**src/rtl/fft_pkg.sv**
```systemverilog
//------------------------------------------------------------------------------
// fft_pkg -- shared state encoding, credit margin and default widths | Rev 1.0
//------------------------------------------------------------------------------
`default_nettype none

package fft_pkg;

  typedef enum logic [1:0] {
    IDLE  = 2'd0,
    FETCH = 2'd1,
    DRAIN = 2'd2,
    DONE  = 2'd3
  } fetch_state_e;

  // Covers the two-cycle enable-to-address latency of the calculator.
  localparam int CREDIT_MARGIN = 3;

  localparam int DEF_FIFO_DEPTH = 8;
  localparam int DEF_FRAME_LEN  = 256;
  localparam int DEF_ADDR_W     = 32;
  localparam int DEF_DATA_W     = 32;

endpackage

`default_nettype wire

```
**src/rtl/fft_fetch_fifo.sv**
```systemverilog
//------------------------------------------------------------------------------
// fft_fetch_fifo -- synchronous show-ahead FIFO with count/full/empty | Rev 1.0
//------------------------------------------------------------------------------
`default_nettype none

module fft_fetch_fifo
  import fft_pkg::*;
#(
  parameter int DEPTH  = DEF_FIFO_DEPTH,
  parameter int DATA_W = DEF_DATA_W
) (
  input  logic                       clk,
  input  logic                       reset,
  input  logic                       push,
  input  logic [DATA_W-1:0]          push_data,
  input  logic                       pop,
  output logic [DATA_W-1:0]          head,
  output logic [$clog2(DEPTH+1)-1:0] count,
  output logic                       full,
  output logic                       empty
);

  localparam int CNT_W = $clog2(DEPTH + 1);
  localparam int PTR_W = $clog2(DEPTH);

  logic [DATA_W-1:0] mem_q [DEPTH];
  logic [DATA_W-1:0] mem_d [DEPTH];
  logic [PTR_W-1:0]  wr_ptr_q, wr_ptr_d;
  logic [PTR_W-1:0]  rd_ptr_q, rd_ptr_d;
  logic [CNT_W-1:0]  count_q, count_d;
  logic              do_push, do_pop;

  // A full FIFO still takes a push when the same cycle pops.
  always_comb begin
    do_pop   = pop && (count_q != '0);
    do_push  = push && ((count_q != CNT_W'(DEPTH)) || do_pop);
    mem_d    = mem_q;
    if (do_push) begin
      mem_d[wr_ptr_q] = push_data;
    end
    wr_ptr_d = wr_ptr_q + PTR_W'(do_push);
    rd_ptr_d = rd_ptr_q + PTR_W'(do_pop);
    count_d  = count_q + CNT_W'(do_push) - CNT_W'(do_pop);
  end

  always_ff @(posedge clk) begin
    mem_q <= mem_d;
    if (reset) begin
      wr_ptr_q <= '0;
      rd_ptr_q <= '0;
      count_q  <= '0;
    end else begin
      wr_ptr_q <= wr_ptr_d;
      rd_ptr_q <= rd_ptr_d;
      count_q  <= count_d;
    end
  end

  assign head  = mem_q[rd_ptr_q];
  assign count = count_q;
  assign full  = (count_q == CNT_W'(DEPTH));
  assign empty = (count_q == '0);

`ifndef SYNTHESIS
  always_ff @(posedge clk) begin
    if (!reset) begin
      assert (!(push && !do_push));
    end
  end
`endif

endmodule

`default_nettype wire

```
**src/rtl/fft_sample_fetch.sv**
```systemverilog
//------------------------------------------------------------------------------
// fft_sample_fetch -- reads calculator addresses into a credit FIFO, streams
// framed samples to the FFT. Define FFT_ZERO_PAD_EN to zero-pad the last frame.
// Rev 1.0
//------------------------------------------------------------------------------
`default_nettype none

module fft_sample_fetch
  import fft_pkg::*;
#(
  parameter int FIFO_DEPTH = DEF_FIFO_DEPTH,
  parameter int FRAME_LEN  = DEF_FRAME_LEN,
  parameter int ADDR_W     = DEF_ADDR_W,
  parameter int DATA_W     = DEF_DATA_W
) (
  input  logic              clk,
  input  logic              reset,
  input  logic              start,
  output logic              calc_en,
  input  logic [ADDR_W-1:0] addr_in,
  input  logic              addr_valid,
  input  logic              addr_done,
  output logic              mem_rd_en,
  output logic [ADDR_W-1:0] mem_addr,
  input  logic [DATA_W-1:0] mem_rd_data,
  input  logic              mem_rd_valid,
  output logic [DATA_W-1:0] sample_data,
  output logic              sample_valid,
  input  logic              sample_ready,
  output logic              sample_last,
  output logic              file_done
);

  localparam int CNT_W = $clog2(FIFO_DEPTH + 1);
  localparam int FRM_W = (FRAME_LEN > 1) ? $clog2(FRAME_LEN) : 1;
  localparam logic [FRM_W-1:0] FRM_LAST = FRM_W'(FRAME_LEN - 1);
  localparam logic [CNT_W:0]   OCC_MAX  = (CNT_W + 1)'(FIFO_DEPTH - CREDIT_MARGIN);

  fetch_state_e      state_q, state_d;
  logic [CNT_W-1:0]  outstanding_q, outstanding_d;
  logic [FRM_W-1:0]  frame_cnt_q, frame_cnt_d;
  logic              mem_rd_en_q, mem_rd_en_d;
  logic [ADDR_W-1:0] mem_addr_q, mem_addr_d;

  logic              addr_accept, rd_accept;
  logic              pad_active, file_end, drained, take, fifo_pop;
  logic [CNT_W:0]    occupancy;
  logic [CNT_W-1:0]  fifo_count;
  logic [DATA_W-1:0] fifo_head;
  logic              fifo_full, fifo_empty;

  fft_fetch_fifo #(
    .DEPTH  (FIFO_DEPTH),
    .DATA_W (DATA_W)
  ) u_fifo (
    .clk       (clk),
    .reset     (reset),
    .push      (rd_accept),
    .push_data (mem_rd_data),
    .pop       (fifo_pop),
    .head      (fifo_head),
    .count     (fifo_count),
    .full      (fifo_full),
    .empty     (fifo_empty)
  );

  always_comb begin
    addr_accept = addr_valid && (state_q == FETCH);
    // Returns with nothing outstanding are stale (e.g. issued before a reset).
    rd_accept   = mem_rd_valid && (outstanding_q != '0);
    occupancy   = {1'b0, fifo_count} + {1'b0, outstanding_q};
`ifdef FFT_ZERO_PAD_EN
    pad_active  = (state_q == DRAIN) && (outstanding_q == '0) && fifo_empty &&
                  (frame_cnt_q != '0);
    file_end    = 1'b0;
`else
    pad_active  = 1'b0;
    file_end    = (state_q == DRAIN) && (outstanding_q == '0) &&
                  (fifo_count == CNT_W'(1));
`endif
    drained     = (outstanding_q == '0) && fifo_empty && !pad_active;
    take        = (!fifo_empty || pad_active) && sample_ready;
    fifo_pop    = take && !fifo_empty;

    outstanding_d = outstanding_q + CNT_W'(addr_accept) - CNT_W'(rd_accept);

    frame_cnt_d = frame_cnt_q;
    if ((state_q == IDLE) && start) begin
      frame_cnt_d = '0;
    end else if (take) begin
      frame_cnt_d = frame_cnt_q + FRM_W'(1);
    end

    mem_rd_en_d = addr_accept;
    mem_addr_d  = addr_accept ? addr_in : mem_addr_q;
  end

  // FSM: state register
  always_ff @(posedge clk) begin
    if (reset) begin
      state_q <= IDLE;
    end else begin
      state_q <= state_d;
    end
  end

  // FSM: next state
  always_comb begin
    state_d = state_q;
    case (state_q)
      IDLE:    if (start)     state_d = FETCH;
      FETCH:   if (addr_done) state_d = DRAIN;
      DRAIN:   if (drained)   state_d = DONE;
      DONE:                   state_d = IDLE;
      default:                state_d = IDLE;
    endcase
  end

  // FSM and stream outputs
  always_comb begin
    calc_en      = (state_q == FETCH) && (occupancy <= OCC_MAX);
    file_done    = (state_q == DONE);
    sample_valid = !fifo_empty || pad_active;
    sample_data  = pad_active ? '0 : fifo_head;
    sample_last  = sample_valid && ((frame_cnt_q == FRM_LAST) || file_end);
  end

  always_ff @(posedge clk) begin
    if (reset) begin
      outstanding_q <= '0;
      frame_cnt_q   <= '0;
      mem_rd_en_q   <= 1'b0;
      mem_addr_q    <= '0;
    end else begin
      outstanding_q <= outstanding_d;
      frame_cnt_q   <= frame_cnt_d;
      mem_rd_en_q   <= mem_rd_en_d;
      mem_addr_q    <= mem_addr_d;
    end
  end

  assign mem_rd_en = mem_rd_en_q;
  assign mem_addr  = mem_addr_q;

`ifndef SYNTHESIS
  always_ff @(posedge clk) begin
    if (!reset) begin
      assert (!(mem_rd_valid && (outstanding_q == '0) && (state_q != IDLE)));
      assert (!(rd_accept && fifo_full && !fifo_pop));
    end
  end
`endif

endmodule

`default_nettype wire

```
**config.mk**
```make
export PLATFORM = ihp-sg13g2
export DESIGN_NAME = fft_sample_fetch
export DESIGN_NICKNAME = d
export VERILOG_FILES = /design/src/rtl/fft_pkg.sv /design/src/rtl/fft_fetch_fifo.sv /design/src/rtl/fft_sample_fetch.sv
export SDC_FILE = /design/constraint.sdc
export NUM_CORES = 1
export LEC_CHECK = 0
export ABC_AREA = 0
export BUFFER_PORTS_ARGS = -buffer_cell sg13g2_buf_4
export CAP_MARGIN = 30
export CORE_UTILIZATION = 46
export CTS_CLUSTER_SIZE = 6
export DETAILED_ROUTE_END_ITERATION = 10
export GPL_ROUTABILITY_DRIVEN = 0
export PLACE_DENSITY_LB_ADDON = 0.08
export SYNTH_ARGS = -nofsm -noshare
export SYNTH_HDL_FRONTEND = slang
export SYNTH_HIERARCHICAL = 1
export SYNTH_SLANG_ARGS = --single-unit
export TNS_END_PERCENT = 1
```
**constraint.sdc**
```tcl
create_clock -name clk -period 2.5 [get_ports clk]
set_input_delay 0.5 -clock clk [delete_from_list [all_inputs] [get_ports clk]]
set_output_delay 0.5 -clock clk [all_outputs]
set_load 0.02 [all_outputs]
```
After elaboration in Yosys (flattened, before gate mapping). Cells that the tools add are included.

Memories kept: 0. Bits in read-only memories: 0. Bits in latches: 0. Register bits after elaboration: 313. Memory bits (writable): 0. Output and inout bits: 69. Input bits: 71.

Div/mod/pow operators: 0. Multiply operators: 0. Bitwise operators: 2. Equal/unequal tests: 9. Reduce and logical (&&, ||, !) cells: 23. Order comparisons: 4. Shift operators: 0. $add $sub $neg: 8. Multiplexer cells: 10.

Operators by type and width (count): $bwmux 256 (1); $bmux 32 s3 (1); $demux 32 s3 (1); $mux 32 (3); $logic_and 1x1->1 (13); $add 4x1->4 (2); $add 8x1->8 const B (1); $eq 8x8->1 const B (1); $ge 4x4->1 const B (2); $logic_not 4->1 (2); $not 3->4 (2); $pmux 2 s4 (1); $reduce_bool 4->1 (2); $sub 4x1->4 (2); $add 3x1->3 (2); $mux 2 (3); $ne 2x2->1 const B (3); $add 4x4->5 (1); $le 5x3->1 const B (1); $eq 2x2->1 const B (2); $eq 4x1->1 const B (1); $lt 4x1->1 const B (1); $ne 4x4->1 const B (1); $reduce_and 3->1 (1); other kinds (5) (6).

Logic depth before layout (Yosys ltp).
Depth in word-level cells: 9. Gate-level depth with buffers: 13.

Modules after synthesis. Netlist, hierarchy kept.

Modules (own cells, without submodules): fft_fetch_fifo (instances 1, cells an instance 778, area an instance 22656.4 µm²); fft_sample_fetch (instances 1, cells an instance 250, area an instance 4118.6 µm²).

Least setup slack after synthesis. Ideal clock, no wire load.

Path kind: reg-to-reg. Start: reg u_fifo.count_q[0] (netlist: u_fifo/count[0]). End: reg u_fifo/mem_q[10] (netlist name). Path slack: 676 ps. Data required time: 2381 ps. Library setup time: 119 ps. Data arrival time: 1705 ps. Cell stages (with the launch flop): 14. Path buffers: 5. Cell sequence: dfrbpq_1 > buf_16 > or4_2 > buf_1 > inv_1 > nand2b_2 > inv_1 > buf_2 > nor2b_1 > a21oi_2 > and3_1 > buf_8 > buf_16 > mux2_1.

Word-level cells in the longest chain between the ends: 7. Elaborated cells on any way between the ends: 9. Those cells by class: 1 x eq/ne; 8 x reduce/logical.

Ends and longest elaborated chain: from (decl) (RTL line fft_fetch_fifo.sv:30) `logic [CNT_W-1:0] count_q, count_d;`; from (signal assigned) (RTL line fft_fetch_fifo.sv:55) `count_q <= count_d;`; $logic_not 4->1 * (RTL line fft_fetch_fifo.sv:62) `assign empty = (count_q == '0);`; named net fifo_empty (RTL line fft_sample_fetch.sv:50) `logic fifo_full, fifo_empty;`; $logic_not 1->1 * (RTL line fft_sample_fetch.sv:82, fft_sample_fetch.sv:83); $logic_and 1x1->1 (RTL line fft_sample_fetch.sv:82) `take = (!fifo_empty || pad_active) && sample_ready;`; $logic_and 1x1->1 * (RTL line fft_sample_fetch.sv:83) `fifo_pop = take && !fifo_empty;`; named net fifo_pop (RTL line fft_sample_fetch.sv:46) `logic pad_active, file_end, drained, take, fifo_pop;`; $logic_and 1x1->1 * (RTL line fft_fetch_fifo.sv:35) `do_pop = pop && (count_q != '0);`; $logic_or 1x1->1 * (RTL line fft_fetch_fifo.sv:36) `do_push = push && ((count_q != CNT_W'(DEPTH)) || do_pop);`; $logic_and 1x1->1 * (RTL line fft_fetch_fifo.sv:36); to (signal assigned) (RTL line fft_fetch_fifo.sv:47) `mem_q <= mem_d;`; to (decl) (RTL line fft_fetch_fifo.sv:26) `logic [DATA_W-1:0] mem_q [DEPTH];`.

Mark *: on every way through the listed nets, which the timed path passes. The rest lies on a longest branch. A chain may end at the register's enable or synchronous reset.

Worst setup path in the final report.
Start: reg u_fifo.rd_ptr_q[2]. End: out sample_data[14].

Word-level cells in the longest chain between the ends: 4.

Ends and longest elaborated chain: from (decl) (RTL line fft_fetch_fifo.sv:29) `logic [PTR_W-1:0] rd_ptr_q, rd_ptr_d;`; from (signal assigned) (RTL line fft_fetch_fifo.sv:54) `rd_ptr_q <= rd_ptr_d;`; $not 3->4 (implied by the code) (RTL line fft_fetch_fifo.sv:59) `assign head = mem_q[rd_ptr_q];`; $bmux 32 s3 (RTL line fft_fetch_fifo.sv:59); $mux 32 (implied by the code) (2 in series) (RTL line fft_fetch_fifo.sv:59); to (decl) (RTL line fft_sample_fetch.sv:27) `output logic [DATA_W-1:0] sample_data,`.

No other way between the ends. The select of a mux whose other input is x is not followed.

==> summary.md <==
| Metric | Value |
|---|---|
| Final hold viol count | 0 |
| Clock Skew | 0.00774 ns |
| Pre-antenna DRT Iters | 4 |
| Post-Syn Area | between 20000 and 30000 µm² |
| Share of cells above drive strength 1 | 0.153 |
| Post-Syn Instances | 1027 |
| Critical R2R Launch | u_fifo/count[0] |
| Cts repair resizes | 0 |
| Nets | 1600 |
| Worst Setup EP | sample_data[14] |
| Initial DRC count | 264 |
| Peak supply drop | about 12 mV |
| Largest net degree at the start of global routing | 9 |
| Mean post-synth cell area | 26.1 µm² |
| Cell Chain, Critical Path | buf_1 -> mux4_1 -> mux2_1 -> buf_4 |
| CP required | 2.00 ns |
| Worst-path cell with the longest stage delay | buf_1 |
| Worst R2R End | u_fifo/mem_q[15] |
| Number of vias per cell | 5.59 |
| Most frequent cells in the layout | 313 x dfrbpq_1, 313 x tiehi, 289 x mux2_1 |
| Worst-margin pin slew | 0.425 ns |
| Die Wd | 276 µm |
| CP arrival | 1.69 ns |
| Routed Antenna Nets | 0 |
| CTS buffer count | 62 |
| CP Depth | 4 |
| Total number of vias | approximately 8600 |
| Worst relative slew slack | 0.830 |
| Final setup violation count | 0 |
| HP Class | reg -> reg |
| Fin crit period | 2.19 ns |
| Critical path type | reg -> out |
| Crit-path max FO | 8 |
| Clk buf depth | 3 |
| DRC Markers | 0 |
| Fillcell total | 2837 |
| Diode count | 0 |
| Later-pin clock latency in the skew report | 0.33 ns |
| Area occupied by registers | 15300 µm² |
| Number of max-cap violations | 0 |
| Non-filler cells in the finished layout | 1532 |
| CTS tree | done |
| Worst-path clk slew | 0.02 ns |
| H-tree depth | 3 |
| Total grt overflow | 0 |
| Hold bufs inserted after CTS | 0 |
| Pins over their fanout limit | 0 |
| Aggregate global-route resource usage | 0.0781 |
| P_leak | 1.76 µW |
| Setup TNS | 0 ns |
| Area Overhead vs Synth | 23.6% |
| CP startpoint | u_fifo/rd_ptr_q[2] |
| R2R depth | 9 |
| Clk Tree Root Cell | buf_8 |
| Area of the multi-input gates | 9920 µm² |
| Worst Setup End Kind | output port |
| Reg2Reg Setup Slack | 0.43 ns |
| Initial antenna violation count | 0 |
| Initial Util | 0.466 |
| Core ar. | 57400 µm² |
| TAP cells | 0 |
| F_max | 0.456 GHz |
| Pwr Density | 425 nW/µm² |
| Vias in the first global route | about 9600 |
| Unrepaired setup endpoints after global routing | false |
| CP Launch Type | flip-flop |
| WL per Instance | 29.4 µm |
| Crit path buf inv count | 2 |
| First-pass GRT wire length | slightly below 70000 µm |
| Site row count | 63 |
| CTS sink count | 313 |
| Port bufs | 139 |
| Yosys warns | 4 |
| Slowest stage delay, CP | 0.42 ns |
| DP HPWL | between 30000 and 40000 µm |
| Ports | between 100 and 150 |
| Routed WL | 45000 µm |
| Crit path max-delay family | buffers and inverters |
| Die H | 276 µm |
| Status | completed |
| Final period util | 0.877 |
| Die area | roughly 76000 µm² |
| Final slew viol count | 0 |
| Dpl cells | roughly 1500 |
| Post-CTS setup-driven buffer insertion count | 0 |
[power by group]
group	switching, µW	internal [µW]	total [µW]
Clock	1610	3490	5110
Sequential	142	7390	7530
Combinational	587	851	1440
Total	2340	11700	14100
[state kept, by name, indices dropped and copies added, names as in the netlist]
signal           flops
u_fifo/mem_q       256
u_fifo/count         4
mem_addr            32
u_fifo/wr_ptr_q      3
state_q              2
mem_rd_en            1
frame_cnt_q          8
u_fifo/rd_ptr_q      3
outstanding_q        4
[metal layers]
metal	wire, µm	GRT usage
Metal3	21600	0.136
Metal2	23200	0.180
Metal4	164	0
Metal5	0	0
[stage by stage]
stage	area, µm²	util	hold WS [ns]	total power [µW]	worst slack [ns]
4_1_cts	33100	0.577	0.295	14200	0.201
5_1_grt	33100	0.577	0.296	14500	0.134
6_report	33100	0.577	0.297	14100	0.307
3_3_place_gp	30300	0.528	0.290	9040	0.439
3_5_place_dp	30300	0.528	0.293	9050	0.404
2_1_floorplan	29000	-	0.299	8470	0.677
[worst register-to-register path: stages (launching register included)]
cell,delay [ns]
dfrbpq_1,0.24
or4_2,0.17
inv_1,0.09
nand2b_2,0.18
inv_1,0.12
nor2b_1,0.11
a21oi_2,0.18
and3_1,0.33
buf_1,0.31
mux2_1,0.22
[cell type report]
type | instances | share of cell area
Sequential cell | 313 | 0.463
Multi-Input combinational cell | 596 | 0.300
Clock buffer | 65 | 0.0832
Timing Repair Buffer | 229 | 0.0823
Tie cell | 313 | 0.0686
Inverter | 14 | 0.00230
Clock inverter | 2 | 0.000493
[worst min-delay path by stage]
stage,start,endpoint,cells past startpoint
after floorplan,u_fifo/mem_q[33],u_fifo/mem_q[33],1
after global placement,mem_addr[15],mem_addr[15],2
after detailed placement,mem_addr[0],mem_addr[0],2
after CTS,addr_in[24],mem_addr[24],3
after global routing,addr_in[24],mem_addr[24],3
final,mem_addr[0],mem_addr[0],2
Note: power is estimated with default switching activity, not from simulation.
